===== src/rtl/dadda_div_pkg.sv =====
// Shared types and constants for the sequential restoring divider.
// Optional build macro: DADDA_DIV_EARLY_EXIT_EN (short path for dividend < divisor).
package dadda_div_pkg;

   typedef enum logic [1:0] {
      IDLE = 2'd0,
      BUSY = 2'd1,
      DONE = 2'd2
   } div_state_t;

   localparam int DIV_DW = 16;
   localparam int DIV_VW = 8;

   // Counter width able to hold 0..n-1; never narrower than one bit.
   function automatic int clog2(input int n);
      int w;
      w = 1;
      while ((1 << w) < n) w = w + 1;
      return w;
   endfunction

endpackage


===== src/rtl/dadda_div_step.sv =====
// One combinational restoring-division step: shift in a dividend bit,
// trial-subtract the divisor, keep the difference when it does not go negative.
module dadda_div_step
   import dadda_div_pkg::*;
#(
   parameter int VW = DIV_VW
) (
   input  logic [VW-1:0] i_rem,
   input  logic          i_bit,
   input  logic [VW-1:0] i_dvs,
   output logic [VW-1:0] o_rem,
   output logic          o_q
);

   logic [VW:0] w_partial;

   assign w_partial = {i_rem, i_bit};
   assign o_q       = (w_partial >= {1'b0, i_dvs});

   // The true difference is below the divisor, so modular VW-bit subtraction is exact.
   assign o_rem = o_q ? (w_partial[VW-1:0] - i_dvs) : w_partial[VW-1:0];

endmodule


===== src/rtl/dadda_seq_divider.sv =====
// Sequential radix-2 restoring divider with valid/ready on both sides.
// Build macro DADDA_DIV_EARLY_EXIT_EN enables the dividend < divisor short path.
module dadda_seq_divider
   import dadda_div_pkg::*;
#(
   parameter int DW = DIV_DW,
   parameter int VW = DIV_VW
) (
   input  logic          clk,
   input  logic          rst_n,
   input  logic          in_valid,
   output logic          in_ready,
   input  logic [DW-1:0] dividend,
   input  logic [VW-1:0] divisor,
   output logic          out_valid,
   input  logic          out_ready,
   output logic [DW-1:0] quotient,
   output logic [VW-1:0] remainder,
   output logic          div_by_zero
);

   localparam int CW = clog2(DW);

   div_state_t    r_state;
   logic [DW-1:0] r_dvd;
   logic [DW-1:0] r_quo;
   logic [VW-1:0] r_dvs;
   logic [VW-1:0] r_rem;
   logic [CW-1:0] r_cnt;
   logic          r_dbz;

   logic [VW-1:0] w_rem_nxt;
   logic          w_qbit;
   logic          w_early;

   dadda_div_step #(.VW(VW)) u_step (
      .i_rem (r_rem),
      .i_bit (r_dvd[DW-1]),
      .i_dvs (r_dvs),
      .o_rem (w_rem_nxt),
      .o_q   (w_qbit)
   );

`ifdef DADDA_DIV_EARLY_EXIT_EN
   assign w_early = (divisor != '0) && (dividend < DW'(divisor));
`else
   assign w_early = 1'b0;
`endif

   assign in_ready    = (r_state == IDLE);
   assign out_valid   = (r_state == DONE);
   assign quotient    = r_quo;
   assign remainder   = r_rem;
   assign div_by_zero = r_dbz;

   // Accept, iterate one restoring step per clock, then hold the result until taken.
   always_ff @(posedge clk or negedge rst_n) begin
      if (!rst_n) begin
         r_state <= IDLE;
         r_dvd   <= '0;
         r_quo   <= '0;
         r_dvs   <= '0;
         r_rem   <= '0;
         r_cnt   <= '0;
         r_dbz   <= 1'b0;
      end else begin
         unique case (r_state)
            IDLE: begin
               if (in_valid) begin
                  r_cnt <= '0;
                  r_dvd <= dividend;
                  r_dvs <= divisor;
                  if (divisor == '0) begin
                     r_quo   <= '1;
                     r_rem   <= dividend[VW-1:0];
                     r_dbz   <= 1'b1;
                     r_state <= DONE;
                  end else if (w_early) begin
                     r_quo   <= '0;
                     r_rem   <= dividend[VW-1:0];
                     r_dbz   <= 1'b0;
                     r_state <= DONE;
                  end else begin
                     r_quo   <= '0;
                     r_rem   <= '0;
                     r_dbz   <= 1'b0;
                     r_state <= BUSY;
                  end
               end
            end
            BUSY: begin
               r_rem <= w_rem_nxt;
               r_quo <= {r_quo[DW-2:0], w_qbit};
               r_dvd <= {r_dvd[DW-2:0], 1'b0};
               if (r_cnt == CW'(DW - 1)) begin
                  r_state <= DONE;
               end else begin
                  r_cnt <= r_cnt + 1'b1;
               end
            end
            DONE: begin
               if (out_ready) r_state <= IDLE;
            end
            default: r_state <= IDLE;
         endcase
      end
   end

endmodule


===== config.mk =====
export PLATFORM = ihp-sg13g2
export DESIGN_NAME = dadda_seq_divider
export DESIGN_NICKNAME = d
export VERILOG_FILES = /design/src/rtl/dadda_div_pkg.sv /design/src/rtl/dadda_div_step.sv /design/src/rtl/dadda_seq_divider.sv
export SDC_FILE = /design/constraint.sdc
export NUM_CORES = 1
export LEC_CHECK = 0
export BUFFER_PORTS_ARGS = -buffer_cell sg13g2_buf_2
export CAP_MARGIN = 40
export CELL_PAD_IN_SITES_DETAIL_PLACEMENT = 1
export CELL_PAD_IN_SITES_GLOBAL_PLACEMENT = 1
export CORE_MARGIN = 20
export CORE_UTILIZATION = 40
export DETAILED_ROUTE_END_ITERATION = 7
export HOLD_SLACK_MARGIN = 0.12
export PLACE_DENSITY = 0.76
export SLEW_MARGIN = 20
export SYNTH_ARGS = -nofsm -noshare
export SYNTH_HDL_FRONTEND = slang
export SYNTH_SLANG_ARGS = --single-unit

===== constraint.sdc =====
create_clock -name clk -period 1.3 [get_ports clk]
set_input_delay 0.065 -clock clk [delete_from_list [all_inputs] [get_ports clk]]
set_output_delay 0.065 -clock clk [all_outputs]
set_load 0.01 [all_outputs]

==> results.yml, run 1 <==
outcome:
  status: "complete, but fails checks"
  violations: "negative setup slack"
routing:
  residual_drc_count: 0
  dr.pass1.iters: 4
  detailroute.wirelength.metal4_um: 253
  metal2_length_mm: 8.06
  route.metal3.wl_mm: 5.40
  vias: 3112
  dr.first_iter.drc_count: 218
  ant_nets: 0
  wl_per_cell_um: 26.9
  totalWireLength_mm: 13.7
  via_per_inst: 6.10
floorplan:
  rows: 30
  core_box_area_sq_um: 13200
  start_util_pct: 41.2
  dieWidth_um: 156
  die_area_sq_um: 24500
  taps: 0
  num_io_pins: 55
  die_h_um: 156
finish:
  area.growth.synth_to_final_pct: 31.3
  n_antenna_cell: 0
  instances_no_fill: 510
  num-fill-cells: 917
  nNetsFinal: 533
  post_route_cells_drive_above_1_share_pct: 22.2
hold_path:
  worst_hold_path.endpoint: "r_dvd[12]$_DFFE_PN0P_"
  min_delay_path_depth: 2
  kind_of_path_behind_the_tightest_hold_check: "reg -> reg"
  min_from: "r_dvd[12]$_DFFE_PN0P_"
power:
  pwr_density_cell_nw_per_um2: 1170
  ir_drop_v: 0.0136
  p_leak_uw: 0.370
  total_power_uw: 8310
timing:
  maxSlewHeadroom_pct: 87.3
  worstMarginPinSlew_ns: 0.317
  hold_viol_final: 0
  finClkSkew_ns: 0.00554
  totalNegativeSetupSlack_ns: -0.391
  max_freq_ghz: 0.729
  post-route-worst-setup-slack_ns: -0.0711
  max_fanout_violation_count: 0
  report.final.slew_viol_count: 0
  rsz0062_at_grt: "true"
  hold_ws_ns: 0.289
  final-setup-viol-count: 9
  fin_crit_sh_pct: 105
  fin_crit_ns: 1.37
worst_setup_path:
  worst-setup-path-type: "reg -> reg"
  cp_max_fo: 5
  critical_path.cell_chain: "inv_2 > a22oi_1 > nand2_1 > a221oi_1 > buf_2 > buf_1 > and2_1 > o21ai_1 > a21o_1"
  regToRegEndpoint: "remainder[7]$_DFFE_PN0P_"
  worst_r2r_path_depth: 9
  ff2ff_setup_slack_ns: -0.07
  cpPeakStageDelay_ns: 0.23
  cp_num_buf_inv: 3
  crit_family: "compound AO/OA/AOI/OAI gates"
  slowest_stage: "sg13g2_dfrbpq_2"
  setup.worst_path.end_class: "flip-flop"
  cp_data_arrival_time_ns: 1.50
  worstSetupStartpointType: "flip-flop"
  start_point_of_the_critical_path: "remainder[1]$_DFFE_PN0P_"
  startpoint_of_the_worst_slack_reg_to_reg_timing_path: "remainder[1]$_DFFE_PN0P_"
  worst-endpoint-required_ns: 1.43
yosys:
  synth_area_leaders: "sg13g2_dfrbpq_1 50%, sg13g2_nand2_1 7.6%, sg13g2_a21oi_1 6.2%"
  primary_ff_master_synth: "sg13g2_dfrbpq_1"
  mappedNetlistNets: 385
  yosys_warnings: 1
  synth.lib_cells_used.distinct: 27
  synth.cell_area_sq_um: 5420
  most_common_cell_in_the_netlist: "sg13g2_nand2_1"
  synthDominantAreaCellType: "sg13g2_dfrbpq_1"
  yosysSeqAreaShare_pct: 49.7
  postSynthRegisterBits: 55
  synth.cells.most_frequent: "57 x sg13g2_nand2_1, 55 x sg13g2_dfrbpq_1, 37 x sg13g2_a21oi_1"
  syn-instance-count: 357
  synth_top_area_share_pct: 49.7
  synth_area_per_cell_sq_um: 15.2
clocking:
  cts.sink_count: 55
  insertion_delay_ns: 0.24
  cts_htree_levels: 3
  cts_buffers: 9
  clock-root-buffer: "sg13g2_buf_4"
  clk_pin_slew_ns: 0.06
  cts_tree: "built"
  cts.path.max_buffers: 2
global_routing:
  first_global_vias: 3224
  grt.total_usage_pct: 7.40
  grt_pass1_wl_mm: 20.7
  grt_start_max_net_pins: 9
  grt.overflow.total: 0
  number_of_antenna_violations_at_the_first_check_in_global_routing: 0
placement:
  dp_cells: 450
  placement.io_buffers: 54
  dp_hpwl_mm: 9.72
  finalWeightedCongestion: 0.502
  detailedPlace.worstSlack_ns: -0.0843
flow_run:
  timing.max_cap.violations: 0
## metal layers
metal	part of all wire, %	track usage, %	vias up
Metal1	-	-	1572
Metal2	59	20.4	1486
Metal3	39	10.4	54
Metal4	1.8	0	0
Metal5	0	0	-
## worst min-delay path: stages, from the launching register on
cell and delay [ns]:
sg13g2_dfrbpq_1 0.19, sg13g2_nand2_1 0.04, sg13g2_o21ai_1 0.04
## layout make-up
class | instances | area, sq um | area share, %
clock buffer | 15 | 174 | 2.45
clock inverter | 1 | 5.44 | 0.0765
inverter | 32 | 180 | 2.52
multi-input combinational | 253 | 2540 | 35.7
sequential | 55 | 2710 | 38.1
timing repair buffer | 154 | 1510 | 21.2
## worst max-delay path by stage
stage,endpoint,cells past startpoint,slack [ns]
after CTS,remainder[4]$_DFFE_PN0P_,11,-0.0001
final,remainder[7]$_DFFE_PN0P_,9,-0.07
after floorplan,remainder[6]$_DFFE_PN0P_,7,-0.01
after global placement,remainder[0]$_DFFE_PN0P_,7,-0.02
after global routing,remainder[7]$_DFFE_PN0P_,9,-0.18
after detailed placement,remainder[5]$_DFFE_PN0P_,8,-0.08
## state kept, by name, summed over array words and instances, names as in the netlist
name	cells
r_cnt	4
remainder	8
r_dvd	16
div_by_zero	1
r_dvs	8
r_state	2
quotient	16
## where the power goes
group / internal [uW] / switching, uW
sequential: 3430 / 393
clock: 310 / 390
combinational: 1640 / 2150
## kinds of logic after synthesis
kind of cell	Yosys count	synth area share, %
xor gates and xnor gates	7	1.87
DFF	55	49.7
buffers and inverters	49	5.49
muxes	10	3.38
AOI/OAI and AO/OA	96	17.4
and+or+nand+nor	140	22.2
## through the flow
step / util [%] / instance area (sq um)
floorplan: - / 5430
CTS: 53.0 / 6980
detailed placement: 47.3 / 6230
global route: 54.0 / 7120
finish: 54.0 / 7120
global placement: 47.3 / 6230
## timing repair
item	CTS	global route
hold buffers	27	0
setup buffers	9	14
gates cloned	0	0
endpoints found under the setup margin	5	26
pin swaps	6	16
resized for setup	14	17
endpoints found under the hold margin	32	0
## cell usage in the layout, fill, tap and decap left out, types with 5 or more instances in the layout
cell type             Yosys  final
sg13g2_a22oi_1           21     21
sg13g2_nand4_1            6      6
sg13g2_dfrbpq_1          55     44
sg13g2_inv_1             32     30
sg13g2_xnor2_1            6      6
sg13g2_nand3_1           12     12
sg13g2_dfrbpq_2           0     11
sg13g2_buf_2              0     67
sg13g2_o21ai_1           30     30
sg13g2_buf_4              0     10
sg13g2_buf_1             17     64
sg13g2_and2_1            21     21
sg13g2_a21oi_1           37     33
sg13g2_nor2_1            15     11
sg13g2_nand2_1           57     57
sg13g2_nor4_2             1      5
sg13g2_nand2b_1           7      6
sg13g2_mux2_1             9      9
sg13g2_dlygate4sd3_1      0     27
Power figures use the tool's default switching activity.
==> inputs of run 2 (changes only) <==
--- a/config.mk
+++ b/config.mk
@@ -14,6 +14,8 @@
 export DETAILED_ROUTE_END_ITERATION = 7
 export HOLD_SLACK_MARGIN = 0.12
 export PLACE_DENSITY = 0.76
+export RECOVER_POWER = 25
+export SKIP_LAST_GASP = 1
 export SLEW_MARGIN = 20
 export SYNTH_ARGS = -nofsm -noshare
 export SYNTH_HDL_FRONTEND = slang
==> constraint.sdc (replaced) <==
create_clock -name clk -period 1.3 [get_ports clk]
set_input_delay 0.26 -clock clk [delete_from_list [all_inputs] [get_ports clk]]
set_output_delay 0.26 -clock clk [all_outputs]
set_load 0.01 [all_outputs]
==> results.yml, run 2 (synthesis gave the netlist of run 1 again) <==
global_routing:
  grt_pass1_wl_mm: 20.1
  first_global_vias: 3105
  grt.overflow.total: 0
  grt_start_max_net_pins: 9
  grt.total_usage_pct: 7.19
  number_of_antenna_violations_at_the_first_check_in_global_routing: 0
worst_setup_path:
  slowest_stage: "sg13g2_dfrbpq_2"
  worst-endpoint-required_ns: 1.43
  path_length_in_cells_of_the_critical_path: 9
  worst_r2r_path_depth: 9
  cp_common_cell: "sg13g2_buf_1"
  startpoint_of_the_worst_slack_reg_to_reg_timing_path: "remainder[0]$_DFFE_PN0P_"
  cp_max_fo: 4
  worstSetupStartpointType: "flip-flop"
  ff2ff_setup_slack_ns: -0.06
  critical_path.cell_chain: "inv_2 > a22oi_1 > a21o_2 > buf_1 > a21oi_2 > a221oi_1 > buf_1 > nor3_1 > or4_1"
  worst-setup-path-type: "reg -> reg"
  cp_data_arrival_time_ns: 1.49
  crit_family: "compound AO/OA/AOI/OAI gates"
  setup.worst_path.end_class: "flip-flop"
  regToRegEndpoint: "remainder[6]$_DFFE_PN0P_"
  cpPeakStageDelay_ns: 0.20
  cp_num_buf_inv: 3
routing:
  wl_per_cell_um: 26.5
  residual_drc_count: 0
  ant_nets: 0
  totalWireLength_mm: 12.8
  vias: 2997
  dr.pass1.iters: 4
  dr.first_iter.drc_count: 154
  via_per_inst: 6.19
placement:
  placement.io_buffers: 54
  detailedPlace.worstSlack_ns: -0.0560
  finalWeightedCongestion: 0.505
  dp_cells: 450
  dp_hpwl_mm: 9.89
clocking:
  cts_htree_levels: 3
  cts.sink_count: 55
  cts_buffers: 9
  clock-root-buffer: "sg13g2_buf_4"
  insertion_delay_ns: 0.25
  clk_pin_slew_ns: 0.06
  cts_tree: "built"
  cts.path.max_buffers: 2
finish:
  num-fill-cells: 936
  instances_no_fill: 484
  n_antenna_cell: 0
  area.growth.synth_to_final_pct: 22.5
  nNetsFinal: 507
  post_route_cells_drive_above_1_share_pct: 21.1
  leading_cell_type_in_the_layout_fill_and_taps_excluded: "sg13g2_buf_1"
  final_cell_mix: "67 x sg13g2_buf_1, 63 x sg13g2_buf_2, 56 x sg13g2_nand2_1, 46 x sg13g2_dfrbpq_1, 34 x sg13g2_a21oi_1"
hold_path:
  min_delay_path_depth: 3
  kind_of_path_behind_the_tightest_hold_check: "in -> reg"
  min_from: "dividend[0]"
  worst_hold_path.endpoint: "r_dvd[0]$_DFFE_PN0P_"
floorplan:
  taps: 0
  start_util_pct: 41.2
  rows: 30
  core_box_area_sq_um: 13200
  die_area_sq_um: 24500
  num_io_pins: 55
  dieWidth_um: 156
  die_h_um: 156
timing:
  final-setup-viol-count: 4
  max_freq_ghz: 0.737
  post-route-worst-setup-slack_ns: -0.0569
  fin_crit_sh_pct: 104
  report.final.slew_viol_count: 0
  finClkSkew_ns: 0.00652
  hold_viol_final: 0
  fin_crit_ns: 1.36
  max_fanout_violation_count: 0
  maxSlewHeadroom_pct: 88.7
  totalNegativeSetupSlack_ns: -0.108
  rsz0062_at_grt: "true"
  worstMarginPinSlew_ns: 0.283
power:
  p_leak_uw: 0.394
  switching_share_pct: 34.4
  switching_power_uw: 2800
  seq_power_share_pct: 46.8
  pwr_density_cell_nw_per_um2: 1220
  combinational_share_of_power_pct: 44.6
  internal-power_uw: 5330
  power_frac_clock_pct: 8.6
  ir_drop_v: 0.0144
outcome:
  status: "complete, but fails checks"
  violations: "negative setup slack"
flow_run:
  timing.max_cap.violations: 0
## run 2: changes by cell type in the layout (fill, tap and decap cells not counted), sizes merged
| cell | before | now |
|---|---|---|
| dlygate4sd3 | 27 | 0 |
| buf | 142 | 143 |
## run 2: worst max path at each step
| stage | slack [ns] | from | end |
|---|---|---|---|
| 5_1_grt | -0.12 | remainder[0]$_DFFE_PN0P_ | remainder[6]$_DFFE_PN0P_ |
| 2_1_floorplan | -0.01 | remainder[1]$_DFFE_PN0P_ | remainder[6]$_DFFE_PN0P_ |
| 6_report | -0.06 | remainder[0]$_DFFE_PN0P_ | remainder[6]$_DFFE_PN0P_ |
| 4_1_cts | 0.005 | r_dvs[6]$_DFFE_PN0P_ | quotient[0]$_DFFE_PN0P_ |
| 3_5_place_dp | -0.06 | remainder[1]$_DFFE_PN0P_ | quotient[0]$_DFFE_PN0P_ |
| 3_3_place_gp | -0.05 | remainder[2]$_DFFE_PN0P_ | remainder[5]$_DFFE_PN0P_ |
## run 2: timing repair
item	CTS	global route
setup buffers	8	10
resized for setup	10	11
pin swaps	6	14
setup endpoints to repair	9	10
hold buffers	0	0
## run 2: cell type report
cell class	instances	area, sq um	share of cell area, %
multi-input cells	253	2480	37.4
inverters	32	178	2.68
clock inverters	1	5.44	0.0819
repair buffers	128	1090	16.4
clock buffers	15	174	2.62
flip-flops and latches	55	2710	40.8
## run 2: worst reg2reg max path, stage by stage, from the launching register on
cell             delay, ns
sg13g2_dfrbpq_2       0.20
sg13g2_inv_2          0.03
sg13g2_a22oi_1        0.17
sg13g2_a21o_2         0.18
sg13g2_buf_1          0.08
sg13g2_a21oi_2        0.06
sg13g2_a221oi_1       0.19
sg13g2_buf_1          0.12
sg13g2_nor3_1         0.04
sg13g2_or4_1          0.18
## run 2: per-layer routing
metal   track usage (%)  vias up  routed length, um
Metal1                -     1520                  -
Metal2             19.4     1397               7080
Metal3             10.4       78               5250
Metal4                0        2                500
Metal5                0        -                 21
## run 2: power groups by stage
stage / Combinational [uW] / Clock [uW] / Sequential [uW]
floorplan: 2020 / 0 / 3800
global placement: 3270 / 0 / 3790
detailed placement: 3390 / 0 / 3810
CTS: 3520 / 725 / 3790
global route: 4030 / 788 / 3870
finish: 3620 / 700 / 3800
## run 2: metrics by stage
step | total power, uW | utilization, % | instance area (sq um) | hold slack, ns
2_1_floorplan | 5820 | - | 5430 | 0.262
3_3_place_gp | 7060 | 47.7 | 6290 | 0.271
3_5_place_dp | 7210 | 47.7 | 6290 | 0.277
4_1_cts | 8030 | 49.8 | 6560 | 0.200
5_1_grt | 8690 | 50.4 | 6640 | 0.189
6_report | 8120 | 50.4 | 6640 | 0.208
==> inputs of run 3 (changes only) <==
--- a/config.mk
+++ b/config.mk
@@ -12,6 +12,7 @@
 export CORE_MARGIN = 20
 export CORE_UTILIZATION = 40
 export DETAILED_ROUTE_END_ITERATION = 7
+export GPL_TIMING_DRIVEN = 0
 export HOLD_SLACK_MARGIN = 0.12
 export PLACE_DENSITY = 0.76
 export RECOVER_POWER = 25
==> results.yml, run 3 (synthesis gave the netlist of run 1 again) <==
clocking:
  clock-root-buffer: "sg13g2_buf_4"
  holdBufCountCts: 0
  cts_htree_levels: 3
  cts_tree: "built"
  insertion_delay_ns: 0.24
  clk_pin_slew_ns: 0.06
  cts.sink_count: 55
  cts_buffers: 9
  cts.path.max_buffers: 2
finish:
  fin_area_sq_um: 6670
  core_utilization_of_the_finished_layout_pct: 50.6
  final_cell_mix: "69 x sg13g2_buf_1, 61 x sg13g2_buf_2, 57 x sg13g2_nand2_1, 42 x sg13g2_dfrbpq_1, 33 x sg13g2_a21oi_1"
  n_antenna_cell: 0
  area.growth.synth_to_final_pct: 22.9
  leading_cell_type_in_the_layout_fill_and_taps_excluded: "sg13g2_buf_1"
  nNetsFinal: 514
  post_route_cells_drive_above_1_share_pct: 22.5
timing:
  hold_ws_ns: 0.217
  fin_crit_sh_pct: 106
  max_freq_ghz: 0.726
  hold_viol_final: 0
  maxSlewHeadroom_pct: 86.7
  report.final.slew_viol_count: 0
  final-setup-viol-count: 8
  rsz0062_at_grt: "true"
  post-route-worst-setup-slack_ns: -0.0782
  fin_crit_ns: 1.38
  worstMarginPinSlew_ns: 0.335
  finClkSkew_ns: 0.00784
  max_fanout_violation_count: 0
hold_path:
  kind_of_path_behind_the_tightest_hold_check: "in -> reg"
  min_delay_path_depth: 2
  worst_hold_path.endpoint: "r_dvs[5]$_DFFE_PN0P_"
  min_from: "divisor[5]"
worst_setup_path:
  cp_data_arrival_time_ns: 1.50
  critical_path.cell_chain: "nand2b_2 > a21o_1 > a21o_2 > a21o_1 > o21ai_1 > buf_2 > nand4_1 > nand4_1"
  cp_max_fo: 5
  setup.worst_path.end_class: "flip-flop"
  ff2ff_setup_slack_ns: -0.08
  slowest_stage: "sg13g2_dfrbpq_2"
  cpPeakStageDelay_ns: 0.20
  worst_r2r_path_depth: 8
  worst-endpoint-required_ns: 1.42
  startpoint_of_the_worst_slack_reg_to_reg_timing_path: "r_dvd[15]$_DFFE_PN0P_"
  worst-setup-path-type: "reg -> reg"
  regToRegEndpoint: "remainder[0]$_DFFE_PN0P_"
  worstSetupStartpointType: "flip-flop"
global_routing:
  groute.layer.metal2.usage_pct: 19.3
  grt.overflow.total: 0
  first_global_vias: 3053
  fraction_of_metal4_tracks_used_by_global_routing_pct: 0
  grt.total_usage_pct: 7.37
  number_of_antenna_violations_at_the_first_check_in_global_routing: 0
  groute.layer.metal3.usage_pct: 11.1
  top_usage_layer: "Metal2"
  grt_start_max_net_pins: 9
  grt_pass1_wl_mm: 20.3
power:
  pwr_density_cell_nw_per_um2: 1230
  p_leak_uw: 0.389
  ir_drop_v: 0.0110
routing:
  dr.pass1.iters: 4
  via_per_inst: 6.17
  ant_nets: 0
  residual_drc_count: 0
  wl_per_cell_um: 28.5
  dr.first_iter.drc_count: 105
  vias: 2991
  totalWireLength_mm: 13.8
floorplan:
  die_area_sq_um: 24500
  rows: 30
  num_io_pins: 55
  taps: 0
  die_h_um: 156
  core_box_area_sq_um: 13200
  start_util_pct: 41.2
  dieWidth_um: 156
placement:
  placement.io_buffers: 54
  place_area_sq_um: 6110
  finalWeightedCongestion: 0.506
  dp_hpwl_mm: 10.1
outcome:
  status: "complete, but fails checks"
  violations: "negative setup slack"
flow_run:
  timing.max_cap.violations: 0
-- run 3: cell types whose count changed in the layout (fill, tap and decap cells not counted), moves of 2 or more --
| cell | before | now |
|---|---|---|
| sg13g2_buf_1 | 67 | 69 |
| sg13g2_buf_2 | 63 | 61 |
| sg13g2_buf_4 | 11 | 14 |
| sg13g2_buf_8 | 2 | 0 |
| sg13g2_dfrbpq_1 | 46 | 42 |
| sg13g2_dfrbpq_2 | 9 | 13 |
| sg13g2_inv_1 | 31 | 29 |
| sg13g2_inv_2 | 2 | 4 |
| sg13g2_nor4_1 | 4 | 2 |
| sg13g2_nor4_2 | 1 | 3 |
-- run 3: how the worst max path moves through the flow --
stage	start	endpoint	slack (ns)	depth (start not counted)
6_report	r_dvd[15]$_DFFE_PN0P_	remainder[0]$_DFFE_PN0P_	-0.08	8
5_1_grt	r_dvd[15]$_DFFE_PN0P_	remainder[0]$_DFFE_PN0P_	-0.16	8
4_1_cts	r_dvs[5]$_DFFE_PN0P_	remainder[0]$_DFFE_PN0P_	0.001	9
3_5_place_dp	divisor[6]	quotient[8]$_DFFE_PN0P_	-0.49	9
3_3_place_gp	divisor[6]	quotient[11]$_DFFE_PN0P_	-0.31	7
2_1_floorplan	remainder[1]$_DFFE_PN0P_	remainder[6]$_DFFE_PN0P_	-0.01	7
-- run 3: through the flow --
| stage | setup WS (ns) | setup TNS [ns] | power (uW) | instances |
|---|---|---|---|---|
| final | -0.0782 | -0.397 | 8210 | 485 |
| after global routing | -0.157 | -1.10 | 8710 | 485 |
| after CTS | 0.00125 | 0 | 7890 | 459 |
| after detailed placement | -0.491 | -11.68 | 7020 | 436 |
| after global placement | -0.309 | -5.97 | 6780 | 411 |
| after floorplan | -0.0123 | -0.0123 | 5820 | 357 |
-- run 3: layer usage --
metal	up-vias	share of wire [%]	routed length (um)
Metal3	57	41	5700
Metal2	1409	56	7710
Metal5	-	0	0
Metal4	0	2.9	402
Metal1	1525	-	-
-- run 3: worst max-delay path, delay by kind of cell (launching register included) --
family	cells	cell delay [ns]
flops	1	0.20
simple gates	3	0.29
compound gates	4	0.62
buf+inv	1	0.16
-- run 3: timing repair --
item | in CTS | in global routing
setup buffers | 13 | 27
hold endpoints to repair | 0 | 0
pin swaps | 9 | 14
resized for setup | 28 | 17
endpoints found under the setup margin | 44 | 35
-- run 3: area by class of cell --
cell class / count / area, sq um
multi-input combinational: 253 / 2500
timing repair buffer: 119 / 1000
inverter: 32 / 181
sequential: 55 / 2720
fill: 946 / 6510
buffer: 16 / 123
clock inverter: 1 / 5.44
clock buffer: 9 / 131
-- run 3: where the power goes --
| part | switching, uW | internal, uW | total, uW |
|---|---|---|---|
| Sequential | 427 | 3430 | 3860 |
| Combinational | 2100 | 1610 | 3710 |
| Clock | 382 | 259 | 641 |
